## src/rtl/hazard_pipeline_controller.sv

```systemverilog
// Stall/flush sequencer for the 5-stage pipeline: load-use interlock, branch/jump redirect, memory-wait freeze and watchdog.
// Optional HAZARD_PERF_CNT_EN adds saturating stall/flush performance counters.
module hazard_pipeline_controller #(
    parameter int NBits       = 32,
    parameter int RegAddrBits = 5,
    parameter int MemTimeout  = 64
) (
    input  logic                   clk_i,
    input  logic                   reset_i,
    input  logic [RegAddrBits-1:0] id_rs_i,
    input  logic [RegAddrBits-1:0] id_rt_i,
    input  logic                   id_uses_rt_i,
    input  logic                   ex_mem_read_i,
    input  logic [RegAddrBits-1:0] ex_rt_i,
    input  logic                   branch_taken_i,
    input  logic                   jump_i,
    input  logic                   mem_busy_i,
    output logic                   pc_write_o,
    output logic                   if_id_write_o,
    output logic                   if_id_flush_o,
    output logic                   id_ex_flush_o,
    output logic                   ex_mem_write_o,
    output logic                   mem_timeout_o,
    output logic [1:0]             state_o
`ifdef HAZARD_PERF_CNT_EN
    ,
    output logic [15:0]            stall_count_o,
    output logic [15:0]            flush_count_o
`endif
);

    localparam logic [1:0] ST_RUN        = 2'd0;
    localparam logic [1:0] ST_LOAD_STALL = 2'd1;
    localparam logic [1:0] ST_MEM_WAIT   = 2'd2;

    localparam logic [7:0] TIMEOUT_LIMIT = 8'(MemTimeout);

    if (MemTimeout < 1 || MemTimeout > 255 || NBits < 1) begin : g_param_check
        $error("hazard_pipeline_controller: MemTimeout must be 1..255 and NBits >= 1");
    end

    logic [1:0] state_q, state_d;
    logic [7:0] wait_cnt_q, wait_cnt_d;
    logic       timeout_q, timeout_d;
    logic       load_use;

    logic pc_write, if_id_write, if_id_flush, id_ex_flush, ex_mem_write;

    assign load_use = ex_mem_read_i && (ex_rt_i != '0) &&
                      ((ex_rt_i == id_rs_i) || (id_uses_rt_i && (ex_rt_i == id_rt_i)));

    always_comb begin
        pc_write     = 1'b1;
        if_id_write  = 1'b1;
        if_id_flush  = 1'b0;
        id_ex_flush  = 1'b0;
        ex_mem_write = 1'b1;
        state_d      = ST_RUN;
        wait_cnt_d   = '0;

        case (state_q)
            ST_RUN, ST_LOAD_STALL: begin
                if (mem_busy_i) begin
                    pc_write     = 1'b0;
                    if_id_write  = 1'b0;
                    ex_mem_write = 1'b0;
                    state_d      = ST_MEM_WAIT;
                    wait_cnt_d   = 8'd1;
                end else if (branch_taken_i) begin
                    if_id_flush = 1'b1;
                    id_ex_flush = 1'b1;
                end else if (jump_i) begin
                    if_id_flush = 1'b1;
                end else if (state_q == ST_RUN && load_use) begin
                    // The load has already advanced past EX once we sit in LOAD_STALL.
                    pc_write    = 1'b0;
                    if_id_write = 1'b0;
                    id_ex_flush = 1'b1;
                    state_d     = ST_LOAD_STALL;
                end
            end
            ST_MEM_WAIT: begin
                if (mem_busy_i) begin
                    pc_write     = 1'b0;
                    if_id_write  = 1'b0;
                    ex_mem_write = 1'b0;
                    state_d      = ST_MEM_WAIT;
                    wait_cnt_d   = (wait_cnt_q == 8'hFF) ? wait_cnt_q : wait_cnt_q + 8'd1;
                end
            end
            default: ;
        endcase

        // Reset must release the pipeline at once, even between clock edges.
        if (reset_i) begin
            pc_write     = 1'b1;
            if_id_write  = 1'b1;
            if_id_flush  = 1'b0;
            id_ex_flush  = 1'b0;
            ex_mem_write = 1'b1;
        end

        timeout_d = timeout_q | (wait_cnt_d >= TIMEOUT_LIMIT);
    end

    always_ff @(posedge clk_i or posedge reset_i) begin
        if (reset_i) begin
            state_q    <= ST_RUN;
            wait_cnt_q <= '0;
            timeout_q  <= 1'b0;
        end else begin
            state_q    <= state_d;
            wait_cnt_q <= wait_cnt_d;
            timeout_q  <= timeout_d;
        end
    end

    assign pc_write_o     = pc_write;
    assign if_id_write_o  = if_id_write;
    assign if_id_flush_o  = if_id_flush;
    assign id_ex_flush_o  = id_ex_flush;
    assign ex_mem_write_o = ex_mem_write;
    assign mem_timeout_o  = timeout_q;
    assign state_o        = state_q;

`ifdef HAZARD_PERF_CNT_EN
    localparam int CntW = (NBits > 16) ? 16 : NBits;

    logic [CntW-1:0] stall_cnt_q, stall_cnt_d;
    logic [CntW-1:0] flush_cnt_q, flush_cnt_d;

    always_comb begin
        stall_cnt_d = stall_cnt_q;
        flush_cnt_d = flush_cnt_q;
        if (!pc_write && !(&stall_cnt_q)) begin
            stall_cnt_d = stall_cnt_q + 1'b1;
        end
        if (if_id_flush && !(&flush_cnt_q)) begin
            flush_cnt_d = flush_cnt_q + 1'b1;
        end
    end

    always_ff @(posedge clk_i or posedge reset_i) begin
        if (reset_i) begin
            stall_cnt_q <= '0;
            flush_cnt_q <= '0;
        end else begin
            stall_cnt_q <= stall_cnt_d;
            flush_cnt_q <= flush_cnt_d;
        end
    end

    assign stall_count_o = 16'(stall_cnt_q);
    assign flush_count_o = 16'(flush_cnt_q);
`endif

endmodule

```

## config.mk

```make
export PLATFORM = asap7
export DESIGN_NAME = hazard_pipeline_controller
export DESIGN_NICKNAME = d
export VERILOG_FILES = /design/src/rtl/hazard_pipeline_controller.sv
export SDC_FILE = /design/constraint.sdc
export NUM_CORES = 1
export LEC_CHECK = 0
export BUFFER_PORTS_ARGS = -buffer_cell BUFx2_ASAP7_75t_R
export CAP_MARGIN = 20
export CORE_UTILIZATION = 45
export CORNER = WC
export CTS_CLUSTER_SIZE = 14
export DETAILED_ROUTE_END_ITERATION = 10
export GPL_ROUTABILITY_DRIVEN = 0
export PLACE_DENSITY = 0.76
export SETUP_SLACK_MARGIN = 15.0
export SYNTH_ARGS = -nofsm -noshare
export SYNTH_HDL_FRONTEND = slang
export SYNTH_SLANG_ARGS = --single-unit
```

## constraint.sdc

```tcl
# times in ps, capacitances in fF
create_clock -name clk_i -period 385 [get_ports clk_i]
set_input_delay 19.25 -clock clk_i [delete_from_list [all_inputs] [get_ports clk_i]]
set_output_delay 19.25 -clock clk_i [all_outputs]
set_load 2 [all_outputs]
```

## asap7_excerpts/config.mk

```make
# From asap7/config.mk (excerpt)
# A value set with ?= is a default, which the design's own settings replace.
export DONT_USE_CELLS          = *x1p*_ASAP7* *xp*_ASAP7*
export DONT_USE_CELLS          += SDF* ICG*
export PLACE_DENSITY ?= 0.60
export MIN_ROUTING_LAYER       ?= M2
export MIN_CLK_ROUTING_LAYER   ?= M4
export MAX_ROUTING_LAYER       ?= M7
```

## asap7_excerpts/tech.lef

```lef
# From asap7/lef/asap7_tech_1x_201209.lef (excerpt)
LAYER M1
  TYPE ROUTING ;
  DIRECTION VERTICAL ;
  PITCH 0.036 ;
  WIDTH 0.018 ;
END M1
LAYER M2
  TYPE ROUTING ;
  DIRECTION HORIZONTAL ;
  WIDTH 0.018 ;
  PITCH 0.045 0.036 ;
END M2
LAYER M3
  TYPE ROUTING ;
  DIRECTION VERTICAL ;
  PITCH 0.036 ;
  WIDTH 0.018 ;
END M3
LAYER M4
  TYPE ROUTING ;
  DIRECTION HORIZONTAL ;
  PITCH 0.048 ;
  WIDTH 0.024 ;
END M4
LAYER M5
  TYPE ROUTING ;
  DIRECTION VERTICAL ;
  PITCH 0.048 ;
  WIDTH 0.024 ;
END M5
LAYER M6
  TYPE ROUTING ;
  DIRECTION HORIZONTAL ;
  PITCH 0.064 ;
  WIDTH 0.032 ;
END M6
LAYER M7
  TYPE ROUTING ;
  DIRECTION VERTICAL ;
  PITCH 0.064 ;
  WIDTH 0.032 ;
  TYPE ROUTING ;
  DIRECTION VERTICAL ;
END M7
# From asap7/lef/asap7sc7p5t_28_R_1x_220121a.lef (excerpt)
SITE asap7sc7p5t
  CLASS CORE ;
  SIZE 0.054 BY 0.270 ;
END asap7sc7p5t
```

## asap7_excerpts/setRC.tcl

```tcl
# From asap7/setRC.tcl (excerpt)
# kohm/um and fF/um, for estimates until the routed wires are extracted.
set_layer_rc -layer M2 -resistance 4.62311E-02 -capacitance 1.84542E-01
set_layer_rc -layer M3 -resistance 3.63251E-02 -capacitance 1.53955E-01
set_layer_rc -layer M4 -resistance 2.03083E-02 -capacitance 1.89434E-01
set_layer_rc -layer M5 -resistance 1.93005E-02 -capacitance 1.71593E-01
set_layer_rc -layer M6 -resistance 1.18619E-02 -capacitance 1.76146E-01
set_layer_rc -layer M7 -resistance 1.25311E-02 -capacitance 1.47030E-01
set_wire_rc -signal -resistance 3.23151E-02 -capacitance 1.73323E-01
set_wire_rc -clock -resistance 5.13971E-02 -capacitance 1.44549E-01
```

## asap7_excerpts/cells.lib

```liberty
/* Parts of the Liberty data used for synthesis and timing (excerpt, values as in the source).
   Cells: for some kinds of gate, the type with the most instances after synthesis (run 1). Some
   cells of the worst setup path after layout (run 1) are included. Delay tables are given for some
   arcs of that path, cut to the rows and columns near its slews and loads. The other tables are
   samples, cut to their first index points. Units and nominal conditions, the same in each file,
   are given once. Other cells, attributes and tables are omitted. */
/* asap7/lib/NLDM/asap7sc7p5t_INVBUF_RVT_SS_nldm_220122.lib.gz */
library (asap7sc7p5t_INVBUF_RVT_SS_nldm_211120) {
  delay_model : table_lookup;
  capacitive_load_unit (1,ff);
  leakage_power_unit : "1pW";
  time_unit : "1ps";
  voltage_unit : "1V";
  input_threshold_pct_fall : 50;
  input_threshold_pct_rise : 50;
  nom_temperature : 100;
  nom_voltage : 0.63;
  output_threshold_pct_fall : 50;
  output_threshold_pct_rise : 50;
  slew_lower_threshold_pct_fall : 10;
  slew_lower_threshold_pct_rise : 10;
  slew_upper_threshold_pct_fall : 90;
  slew_upper_threshold_pct_rise : 90;
  operating_conditions (PVT_0P63V_100C) {
    process : 1;
    temperature : 100;
    voltage : 0.63;
  }
  cell (INVx1_ASAP7_75t_R) {
    area : 0.04374;
    leakage_power () {
      value : 707.158;
    }
    pin (Y) {
      direction : output;
      function : "!A";
    }
    pin (A) {
      direction : input;
      capacitance : 0.578766;
      rise_capacitance : 0.578766;
      fall_capacitance : 0.578112;
    }
  }
}
/* asap7/lib/NLDM/asap7sc7p5t_SEQ_RVT_SS_nldm_220123.lib */
library (asap7sc7p5t_SEQ_RVT_SS_nldm_220123) {
  lu_table_template (delay_template_7x7) {
    variable_1 : input_net_transition;
    variable_2 : total_output_net_capacitance;
  }
  power_lut_template (passive_power_template_7x1) {
    variable_1 : input_transition_time;
  }
  cell (DFFASRHQNx1_ASAP7_75t_R) {
    area : 0.37908;
    leakage_power () {
      value : 4004.39;
    }
    pin (QN) {
      direction : output;
      function : "IQN";
      timing () {
        related_pin : "CLK";
        timing_sense : non_unate;
        timing_type : rising_edge;
        cell_fall (delay_template_7x7) {
          index_1 ("20, 40");
          index_2 ("1.44, 2.88");
          values ( \
            "95.2297, 109.433", \
            "102.134, 116.347" \
          );
        }
      }
    }
    pin (CLK) {
      direction : input;
      capacitance : 0.433982;
      rise_capacitance : 0.433982;
      fall_capacitance : 0.433396;
      internal_power () {
        when : "(!D * !RESETN * !SETN * !QN)";
        rise_power (passive_power_template_7x1) {
          index_1 ("5, 10");
          values ( \
            "0.212268, 0.210696" \
          );
        }
      }
    }
    pin (D) {
      direction : input;
      capacitance : 0.527811;
      rise_capacitance : 0.527811;
      fall_capacitance : 0.521693;
    }
    pin (RESETN) {
      direction : input;
      capacitance : 0.704025;
      rise_capacitance : 0.704025;
      fall_capacitance : 0.701066;
    }
    pin (SETN) {
      direction : input;
      capacitance : 1.02641;
      rise_capacitance : 1.02641;
      fall_capacitance : 1.0259;
    }
    ff (IQN,IQNN) {
      clear : "!SETN";
      clocked_on : "CLK";
      next_state : "!D";
      preset : "!RESETN";
    }
  }
}
/* asap7/lib/NLDM/asap7sc7p5t_SIMPLE_RVT_SS_nldm_211120.lib.gz */
library (asap7sc7p5t_SIMPLE_RVT_SS_nldm_211120) {
  lu_table_template (delay_template_7x7_x1) {
    variable_1 : input_net_transition;
    variable_2 : total_output_net_capacitance;
  }
  cell (AND2x2_ASAP7_75t_R) {
    area : 0.08748;
    pin (Y) {
      direction : output;
      function : "(A * B)";
      timing () {
        related_pin : "B";
        timing_sense : positive_unate;
        timing_type : combinational;
        cell_rise (delay_template_7x7_x1) {
          index_1 ("5, 10, 20");
          index_2 ("1.44, 2.88");
          values ( \
            "27.9971, 33.6814", \
            "29.6422, 35.3243", \
            "32.8624, 38.5289" \
          );
        }
      }
    }
    pin (A) {
      direction : input;
      capacitance : 0.447496;
      rise_capacitance : 0.447496;
      fall_capacitance : 0.437154;
    }
    pin (B) {
      direction : input;
      capacitance : 0.490388;
      rise_capacitance : 0.489888;
      fall_capacitance : 0.490388;
    }
  }
  cell (NOR2x2_ASAP7_75t_R) {
    area : 0.1458;
    pin (Y) {
      direction : output;
      function : "(!A * !B)";
      timing () {
        related_pin : "B";
        timing_sense : negative_unate;
        timing_type : combinational;
        cell_rise (delay_template_7x7_x1) {
          index_1 ("40, 80");
          index_2 ("2.88, 5.76, 11.52");
          values ( \
            "27.0768, 37.1449, 55.6709", \
            "34.1829, 47.7069, 68.4338" \
          );
        }
      }
    }
    pin (A) {
      direction : input;
      capacitance : 1.81013;
      rise_capacitance : 1.75854;
      fall_capacitance : 1.81013;
    }
    pin (B) {
      direction : input;
      capacitance : 1.92722;
      rise_capacitance : 1.92722;
      fall_capacitance : 1.9247;
    }
  }
  cell (OR3x1_ASAP7_75t_R) {
    area : 0.08748;
    pin (Y) {
      direction : output;
      function : "(A) + (B) + (C)";
      timing () {
        related_pin : "C";
        timing_sense : positive_unate;
        timing_type : combinational;
        cell_rise (delay_template_7x7_x1) {
          index_1 ("20, 40");
          index_2 ("0.72, 1.44");
          values ( \
            "25.8415, 30.7887", \
            "31.9927, 36.9696" \
          );
        }
      }
    }
    pin (A) {
      direction : input;
      capacitance : 0.549179;
      rise_capacitance : 0.549179;
      fall_capacitance : 0.548439;
    }
    pin (B) {
      direction : input;
      capacitance : 0.510903;
      rise_capacitance : 0.504309;
      fall_capacitance : 0.510903;
    }
    pin (C) {
      direction : input;
      capacitance : 0.511424;
      rise_capacitance : 0.50249;
      fall_capacitance : 0.511424;
    }
  }
  cell (OR4x1_ASAP7_75t_R) {
    area : 0.10206;
    pin (Y) {
      direction : output;
      function : "(A) + (B) + (C) + (D)";
      timing () {
        related_pin : "B";
        timing_sense : positive_unate;
        timing_type : combinational;
        cell_fall (delay_template_7x7_x1) {
          index_1 ("10, 20, 40");
          index_2 ("1.44, 2.88, 5.76, 11.52");
          values ( \
            "60.7786, 70.8689, 87.5914, 117.189", \
            "62.5703, 72.6589, 89.3761, 118.943", \
            "66.5584, 76.6712, 93.4106, 122.963" \
          );
        }
      }
      timing () {
        related_pin : "D";
        timing_sense : positive_unate;
        timing_type : combinational;
        cell_fall (delay_template_7x7_x1) {
          index_1 ("40, 80");
          index_2 ("0.72, 1.44, 2.88");
          values ( \
            "62.8918, 69.2171, 79.3043", \
            "68.3739, 74.7798, 84.9038" \
          );
        }
      }
    }
    pin (A) {
      direction : input;
      capacitance : 0.553988;
      rise_capacitance : 0.553988;
      fall_capacitance : 0.55117;
    }
    pin (B) {
      direction : input;
      capacitance : 0.50988;
      rise_capacitance : 0.503481;
      fall_capacitance : 0.50988;
    }
    pin (C) {
      direction : input;
      capacitance : 0.505853;
      rise_capacitance : 0.497947;
      fall_capacitance : 0.505853;
    }
    pin (D) {
      direction : input;
      capacitance : 0.524946;
      rise_capacitance : 0.515291;
      fall_capacitance : 0.524946;
    }
  }
  cell (XNOR2x2_ASAP7_75t_R) {
    area : 0.16038;
    leakage_power () {
      value : 3279.96;
    }
    pin (Y) {
      direction : output;
      function : "(A * B) + (!A * !B)";
    }
    pin (A) {
      direction : input;
      capacitance : 0.902191;
      rise_capacitance : 0.901377;
      fall_capacitance : 0.902191;
    }
    pin (B) {
      direction : input;
      capacitance : 0.858791;
      rise_capacitance : 0.858791;
      fall_capacitance : 0.773648;
    }
  }
}
```

## The excerpt's cells in the synthesized netlist (run 1)

Instances and area:

| library cell | number | total area (um^2) |
|---|---|---|
| INVx1 | 14 | 0.612 |
| DFFASRHQNx1 | 11 | 4.170 |
| XNOR2x2 | 8 | 1.283 |
| OR3x1 | 4 | 0.350 |
| OR4x1 | 2 | 0.204 |
| AND2x2 | 2 | 0.175 |
| NOR2x2 | 1 | 0.146 |
| types not in the excerpt (20) | 37 | 3.995 |
| all cells | 79 | 10.935 |

## Cell delays on the worst setup path of the routed design (run 1)

With extracted wires. A load is pins plus wire; the timer also models wire resistance, so a delay can differ from the table's value at that load.

| launch | value |
|---|---|
| path type | register -> register |
| launch clock arrival | 58.8 ps |

Arc by arc:

| library cell | timing arc | edge in and out | wire delay to the input (ps) | input transition (ps) | fanout | load (fF) | arc delay (ps) | output arrival (ps) |
|---|---|---|---|---|---|---|---|---|
| DFFASRHQNx1 | CLK->QN | rise->fall | 0.0 | 31.7 | 2 | 1.44 | 99.3 | 158.0 |
| OR4x1 | D->Y | fall->fall | 0.1 | 44.5 | 2 | 1.34 | 68.9 | 227.1 |
| OR4x1 | B->Y | fall->fall | 0.1 | 29.0 | 3 | 3.18 | 76.1 | 303.4 |
| NOR2x2 | B->Y | fall->rise | 0.1 | 48.5 | 5 | 2.91 | 28.6 | 332.1 |
| OR3x1 | C->Y | rise->rise | 0.1 | 39.8 | 1 | 0.61 | 31.1 | 363.3 |
| AND2x2 | B->Y | rise->rise | 0.0 | 14.8 | 1 | 0.62 | 28.0 | 391.3 |

| at the end point | value |
|---|---|
| data arrival time | 391.3 ps |
| required time | 414.2 ps |
| setup slack | 22.8 ps |

==> impl_metrics.csv, run 1 <==
group,metric,value,unit
sta,finClkSkew,4.70,ps
critical_path,startpoint_type,"flop",
critical_path,ff2ff_path_depth,5,
drt,via_count,896,
drt,drtIter0Drc,13,
place,dp.cells,153,
grt,grt_pass1_wl,363,um
sta,max_slew_margin,70.0,%
sta,final_hold_viol_count,0,
synth,ys_warn_count,1,
grt,grt_pass1_vias,929,
sta,setup_viol,0,
synth,synth_cells,79,
sta,rsz0062_at_grt,"false",
power,power_frac_seq,35.9,%
grt,grtUsageTotal,5.89,%
drt,drc,0,
die,io_pins,30,
critical_path,r2r_end,"wait_cnt_q[0]",
synth,yosys_most_used_dff,"DFFASRHQNx1",
clock_tree,ctsHtreeMaxLevel,1,
power,p_per_area,3170,nW/um2
synth,synth_largest_area_cell,"DFFASRHQNx1",
drt,vias_per_cell,5.53,
critical_path,end_kind,"flop",
finish,antennaDiodeCount,0,
place,dp_hpwl,183,um
die,die-area,48.0,um2
synth,ys_types,27,
critical_path,crit_required,414,ps
synth,synth_common_cells,"INVx1, DFFASRHQNx1, XNOR2x2",
run,max_cap_viol_count,0,
drt,drt_first_pass_iters,3,
sta,tightestPinTransition,96.1,ps
grt,overflow,0,
die,die_x,6.93,um
power,swShare,31.4,%
critical_path,crit_type,"reg -> reg",
clock_tree,numCtsBuffers,3,
finish,drive_gt1_share,51.6,%
die,coreArea,22.3,um2
hold_path,hold_class,"in -> async",
synth,synth_top_area_share,38.1,%
synth,ys_async_sr_fraction,100,%
clock_tree,cts_root_buffer,"BUFx2",
sta,fmax,2760,MHz
critical_path,crit_fanout,5,
critical_path,rrSetupSlack,23,ps
power,internal_power,32.8,uW
synth,ys_seq_area_share,38.1,%
finish,area_growth,38.3,%
sta,finalCritPeriodShare,94.1,%
synth,post-synth-top-count-cell,"INVx1",
clock_tree,cts_max_path_buffers,2,
sta,period_minus_slack,362,ps
finish,final_area,15.1,um2
clock_tree,path_clk_slew,32,ps
finish,final_util,67.8,%
place,place_area,14.5,um2
power,peakVddDrop,0.00203,V
drt,wl_per_cell,1.35,um
drt,wl,218,um
clock_tree,insertion_delay,59,ps
sta,final-max-slew-violation-count,0,
critical_path,r2r-start,"wait_cnt_q[3]",
die,die_height,6.93,um
grt,grt_max_degree,12,
clock_tree,cts_sinks,11,
synth,syn_avg_cell_area,0.138,um2
die,start_util,49.0,%
synth,synth.area.top_cells,"DFFASRHQNx1, XNOR2x2, INVx1",
finish,fillerInstances,124,
power,leakage,150,nW
place,portBuffers,29,
critical_path,critPathCapture,"wait_cnt_q[0]",
power,p_comb_share,29.5,%
power,switchingPower,15.0,uW
outcome,outcome,"completed",
synth,ys_ff_latch,11,
power,clock_power_share,34.6,%
clock_tree,cts_tree,"built",
critical_path,cp_data_arrival_time,391,ps
die,fp-row-count,17,
critical_path,critPathLaunch,"wait_cnt_q[3]",
synth,netlist_area,10.9,um2
finish,instances_no_fill,162,
finish,fin_nets,151,
drt,postRouteAntennaNets,0,
## state kept, by name, summed over array words and instances, names as in the netlist
signal         cells
state_o            2
wait_cnt_q         8
mem_timeout_o      1
## per-layer routing
| layer | routed length, um | track usage (%) |
|---|---|---|
| M7 | 0 | 0 |
| M6 | 0 | 0 |
| M5 | 22 | 4.38 |
| M4 | 24 | 3.17 |
| M3 | 102 | 11.5 |
| M2 | 68 | 10.1 |
## cells by family (layout without fill, tap and decap cells)
logic type	Yosys count	count (layout)	synth area share (%)
buffers and inverters	18	57	9.07
other	1	11	0.400
XOR/XNOR	9	9	13.2
AO/OA/AOI/OAI	17	17	18.4
flip-flops	11	11	38.1
AND/OR/NAND/NOR	23	23	20.8
## worst max-delay path, stage by stage, from the launching register on
cell	delay, ps
DFFASRHQNx1	99
OR4x1	69
OR4x1	76
NOR2x2	29
OR3x1	31
AND2x2	28
## cell usage in the layout (no fill, tap or decap), drive strengths merged, types with 2 or more instances in the layout
master and instances:
AOI21 3, OA211 2, AND2 2, XNOR2 8
AND3 3, OR4 2, BUF 43, NOR2 2
DFFASRHQN 11, AND5 2, OR3 4, OA21 6
NAND2 3, OAI21 2, INV 14, TIEHI 11
OR2 2
## worst min-delay path by stage
stage / start / end / cells past startpoint / slack [ps]
after floorplan: branch_taken_i / state_o[0] / 1 / 12
after global placement: branch_taken_i / state_o[0] / 2 / 42
after detailed placement: branch_taken_i / state_o[0] / 2 / 43
after CTS: reset_i / wait_cnt_q[6] / 3 / 8
after global routing: reset_i / wait_cnt_q[2] / 3 / 9
final: reset_i / wait_cnt_q[2] / 3 / 8
## power by group through the flow
stage	registers (mW)	clock network [mW]	logic (mW)
floorplan	0.0178	0	0.00814
global placement	0.0176	0	0.0135
detailed placement	0.0177	0	0.0137
CTS	0.0172	0.0168	0.0141
global route	0.0172	0.0176	0.0148
finish	0.0172	0.0166	0.0141
## metrics by stage
| step | total power [mW] | TNS (ps) | hold slack, ps | worst slack (ps) |
|---|---|---|---|---|
| 3_3_place_gp | 0.0311 | 0 | 42.4 | 32.0 |
| 6_report | 0.0480 | 0 | 7.59 | 22.8 |
| 3_5_place_dp | 0.0313 | 0 | 42.6 | 23.4 |
| 2_1_floorplan | 0.0259 | -10.1 | 11.9 | -5.07 |
| 4_1_cts | 0.0481 | 0 | 8.23 | 16.0 |
| 5_1_grt | 0.0496 | 0 | 8.75 | 16.2 |
## repair_timing
action,4_1_cts,5_1_grt
hold endpoints to repair,2,0
hold buffers,4,0
resized for setup,0,0
setup endpoints to repair,0,1
setup buffers,0,1
## cell type report
class                           count  area, um2  area share, %
Multi-Input combinational cell     49       5.73           37.9
Inverter                           14      0.612           4.05
Clock buffer                        4      0.292           1.93
Sequential cell                    11       4.17           27.6
Tie cell                           11      0.481           3.18
Tap cell                           34      0.991           6.56
Timing Repair Buffer               39       2.84           18.8
Note: power is estimated with default switching activity, not from simulation.
==> inputs of run 2 (changes only) <==
- MAX_ROUTING_LAYER: unset -> M5
==> impl_metrics.csv, run 2 (synthesized netlist as in run 1, its figures left out) <==
group,metric,value,unit
outcome,outcome,"completed",
clock_tree,cts_root_buffer,"BUFx2",
sta,final_hold_viol_count,0,
die,die_height,6.93,um
clock_tree,path_clk_slew,31,ps
power,finalPower,47.9,uW
power,peakVddDrop,0.00160,V
sta,fmax,2760,MHz
finish,final_cell_mix,"BUFx2, INVx1, DFFASRHQNx1, TIEHIx1, XNOR2x2",
drt,m3_length,106,um
drt,wl_per_cell,1.32,um
sta,hold_slack,9.50,ps
grt,grtUsageTotal,7.46,%
critical_path,crit_fanout,5,
die,die_x,6.93,um
place,pre_cts_ws,22.1,ps
finish,fin_nets,151,
critical_path,crit_type,"reg -> reg",
clock_tree,cts_tree,"built",
sta,finClkSkew,4.05,ps
finish,largest_reg_flops,8,
grt,groute.layer.m2.usage,10.6,%
clock_tree,cts_max_path_buffers,2,
finish,final_util,67.8,%
finish,fillerInstances,127,
sta,setup_slack,22.6,ps
drt,drt_first_pass_iters,3,
critical_path,r2r-start,"wait_cnt_q[3]",
grt,grt_pass1_vias,886,
critical_path,end_kind,"flop",
critical_path,critPathSlowestCell,"DFFASRHQNx1",
critical_path,crit_chain,"OR4x1 > OR4x1 > NOR2x2 > OR3x1 > AND2x2",
clock_tree,cts_sinks,11,
die,die-area,48.0,um2
grt,grt-busiest-layer,"M3",
grt,m4_usage,2.66,%
finish,final_common_cell,"BUFx2",
finish,drive_gt1_share,51.6,%
critical_path,startpoint_type,"flop",
die,fp-row-count,17,
die,io_pins,30,
drt,via_count,882,
grt,overflow,0,
drt,drtIter0Drc,18,
clock_tree,ctsResizeCount,0,
place,dp_hpwl,180,um
sta,max_slew_margin,70.1,%
sta,tightestPinTransition,95.5,ps
critical_path,crit_required,415,ps
drt,postRouteAntennaNets,0,
drt,vias_per_cell,5.44,
sta,final-max-slew-violation-count,0,
sta,period_minus_slack,362,ps
drt,m2Wirelength,74,um
power,p_per_area,3170,nW/um2
hold_path,hold_class,"in -> async",
finish,area.sequential,4.17,um2
critical_path,r2r_end,"wait_cnt_q[0]",
grt,grt_pass1_wl,356,um
finish,antennaDiodeCount,0,
clock_tree,ctsHtreeMaxLevel,1,
grt,grt_max_degree,12,
critical_path,cp_data_arrival_time,392,ps
grt,grt_use_m3,11.8,%
die,start_util,49.0,%
power,leakage,150,nW
finish,multi_input_area,5.73,um2
critical_path,ff2ff_path_depth,5,
drt,wl_m4,19,um
critical_path,crit_top_cell,"OR4x1",
run,max_cap_viol_count,0,
critical_path,critPathLaunch,"wait_cnt_q[3]",
clock_tree,numCtsBuffers,3,
sta,finalCritPeriodShare,94.1,%
sta,setup_tns,0,ps
critical_path,slowest_delay,99,ps
clock_tree,insertion_delay,58,ps
drt,wl,214,um
finish,regMostFlops,"wait_cnt_q",
die,coreArea,22.3,um2
place,portBuffers,29,
drt,drc,0,
sta,rsz0062_at_grt,"false",
sta,setup_viol,0,
critical_path,rrSetupSlack,23,ps
finish,area_growth,38.3,%
[run 2: cell counts in the layout (fill, tap and decap cells not counted)]
Identical to the previous run, type by type.
[run 2: what timing repair did]
action | CTS | global route
hold endpoints to repair | 2 | 0
endpoints found under the setup margin | 0 | 1
setup buffers | 0 | 1
hold buffers | 4 | 0
[run 2: routing by layer]
| metal | part of all wire [%] | up-vias |
|---|---|---|
| M1 | - | 351 |
| M2 | 35 | 452 |
| M3 | 50 | 60 |
| M4 | 8.9 | 19 |
| M5 | 6.1 | 0 |
| M6 | 0 | 0 |
| M7 | 0 | - |
[run 2: worst max-delay path by stage]
stage | end | slack, ps | cells past startpoint
3_3_place_gp | wait_cnt_q[0] | 32 | 5
6_report | wait_cnt_q[0] | 23 | 5
5_1_grt | wait_cnt_q[0] | 15 | 5
4_1_cts | wait_cnt_q[0] | 15 | 5
3_5_place_dp | wait_cnt_q[0] | 22 | 5
2_1_floorplan | wait_cnt_q[3] | -5 | 5
[run 2: area by class of cell]
type | instances | share of cell area, %
tie cells | 11 | 3.18
well taps | 34 | 6.56
clock buffers | 4 | 1.93
flip-flops and latches | 11 | 27.6
multi-input cells | 49 | 37.9
repair buffers | 39 | 18.8
inverters | 14 | 4.05
[run 2: where the power goes]
part | total, mW | switching (mW) | internal (mW)
sequential | 0.0172 | 0.000314 | 0.0169
combinational | 0.0141 | 0.00629 | 0.00771
clock | 0.0166 | 0.00839 | 0.00817
[run 2: critical path: cells and delay by family, from the launching register on]
| family | cells | cell delay, ps |
|---|---|---|
| DFF | 1 | 99 |
| and+or+nand+nor | 5 | 233 |
[run 2: metrics by stage]
stage	cells	cell area [um2]
2_1_floorplan	89	11.4
3_3_place_gp	153	14.5
3_5_place_dp	153	14.5
4_1_cts	161	15.0
5_1_grt	162	15.1
6_report	162	15.1
==> inputs of run 3 (changes only) <==
- GPL_TIMING_DRIVEN: unset -> 0
==> impl_metrics.csv, run 3 (synthesized netlist as in run 1, its figures left out) <==
group,metric,value,unit
critical_path,crit_chain,"OR4x1 > OR4x1 > NOR2x2 > OA211x2 > BUFx4f",
critical_path,crit_required,416,ps
drt,vias_per_cell,5.30,
finish,regMostFlops,"wait_cnt_q",
sta,setup_slack,16.9,ps
critical_path,crit_fanout,5,
sta,setup_viol,0,
critical_path,crit_top_cell,"OR4x1",
drt,drt_first_pass_iters,4,
power,leakage,170,nW
clock_tree,cts_root_buffer,"BUFx2",
grt,grt_pass1_wl,402,um
drt,via_count,901,
sta,final-max-slew-violation-count,0,
grt,grt_max_degree,13,
place,portBuffers,29,
sta,period_minus_slack,368,ps
drt,drtIter0Drc,4,
sta,finClkSkew,3.61,ps
finish,instances_no_fill,170,
critical_path,end_kind,"flop",
die,start_util,49.0,%
die,die-area,48.0,um2
critical_path,startpoint_type,"flop",
clock_tree,path_clk_slew,32,ps
place,dp.cells,152,
drt,wl_per_cell,1.39,um
finish,area_growth,45.1,%
die,die_height,6.93,um
finish,largest_reg_flops,8,
die,die_x,6.93,um
power,finalPower,49.0,uW
clock_tree,cts_max_path_buffers,2,
finish,antennaDiodeCount,0,
power,peakVddDrop,0.00184,V
run,max_cap_viol_count,0,
die,coreArea,22.3,um2
clock_tree,ctsHtreeMaxLevel,1,
hold_path,hold_class,"in -> reg",
power,p_per_area,3090,nW/um2
sta,fmax,2720,MHz
sta,tightestPinTransition,164,ps
sta,finalCritPeriodShare,95.6,%
grt,overflow,0,
finish,final_common_cell,"BUFx2",
sta,final_hold_viol_count,0,
grt,grtUsageTotal,8.32,%
drt,postRouteAntennaNets,0,
clock_tree,insertion_delay,58,ps
outcome,outcome,"completed",
place,pre_cts_ws,-20.9,ps
finish,fin_nets,159,
drt,drc,0,
die,fp-row-count,17,
critical_path,critPathSlowestCell,"DFFASRHQNx1",
sta,hold_slack,22.3,ps
place,dp_hpwl,186,um
clock_tree,cts_sinks,11,
critical_path,rrSetupSlack,17,ps
finish,final_cell_mix,"BUFx2, INVx1, DFFASRHQNx1, TIEHIx1, XNOR2x2",
sta,max_slew_margin,48.8,%
clock_tree,cts_tree,"built",
die,io_pins,30,
clock_tree,numCtsBuffers,3,
finish,drive_gt1_share,54.4,%
critical_path,crit_type,"reg -> reg",
critical_path,cp_data_arrival_time,399,ps
grt,grt_pass1_vias,990,
sta,rsz0062_at_grt,"true",
critical_path,slowest_delay,101,ps
drt,wl,237,um
[run 3: changes by cell type in the layout (fill, tap and decap cells not counted)]
cell    previous run  this run
BUFx6f             0         1
BUFx4f             0         1
BUFx3              0         3
BUFx2             43        46
[run 3: repair_timing]
item / 4_1_cts / 5_1_grt
setup buffers: 9 / 3
hold endpoints to repair: 13 / 0
gates resized for setup: 2 / 2
pin swaps: 5 / 3
endpoints found under the setup margin: 7 / 3
hold buffers: 5 / 0
[run 3: cell type report]
class	instances	area, um2
fillers	123	6.44
clock buffers	4	0.292
tie cells	11	0.481
well taps	34	0.991
inverters	14	0.612
plain buffers	1	0.117
multi-input cells	49	5.73
repair buffers	46	3.47
flip-flops and latches	11	4.17
[run 3: final timing paths]
kind | start | end | cells past startpoint
max in group asynchronous | reset_i | wait_cnt_q[3] | 3
min in group asynchronous | reset_i | wait_cnt_q[1] | 3
min | mem_busy_i | state_o[1] | 3
min reg2reg | mem_timeout_o | mem_timeout_o | 1
max | wait_cnt_q[1] | wait_cnt_q[4] | 5
max reg2reg | wait_cnt_q[1] | wait_cnt_q[4] | 5
[run 3: routing by layer]
metal,routed length [um],global-route usage [%],part of all wire [%]
M7,0,-,0
M6,0,-,0
M5,16,3.24,6.8
M4,17,2.49,7.2
M3,123,13.9,52
M2,79,11.4,33
[run 3: where the power goes]
part / total [mW] / switching [mW] / internal [mW]
Sequential: 0.0172 / 0.000312 / 0.0169
Combinational: 0.0148 / 0.00653 / 0.00815
Clock: 0.0169 / 0.00874 / 0.00818
Total: 0.0490 / 0.0156 / 0.0332
[run 3: worst max-delay path: cells and delay by family, from the launching register on]
| kind | cells | cell delay (ps) |
|---|---|---|
| buffers and inverters | 1 | 25 |
| AND/OR/NAND/NOR | 3 | 168 |
| flip-flops | 1 | 101 |
| AO/OA/AOI/OAI | 1 | 46 |
[run 3: metrics by stage]
step                      util (%)  area [um2]  setup TNS (ps)
after floorplan                  -        11.4           -10.1
after global placement        64.9        14.5           -52.8
after detailed placement      64.9        14.5           -51.5
after CTS                     70.5        15.7               0
after global routing          71.1        15.9               0
final                         71.1        15.9               0
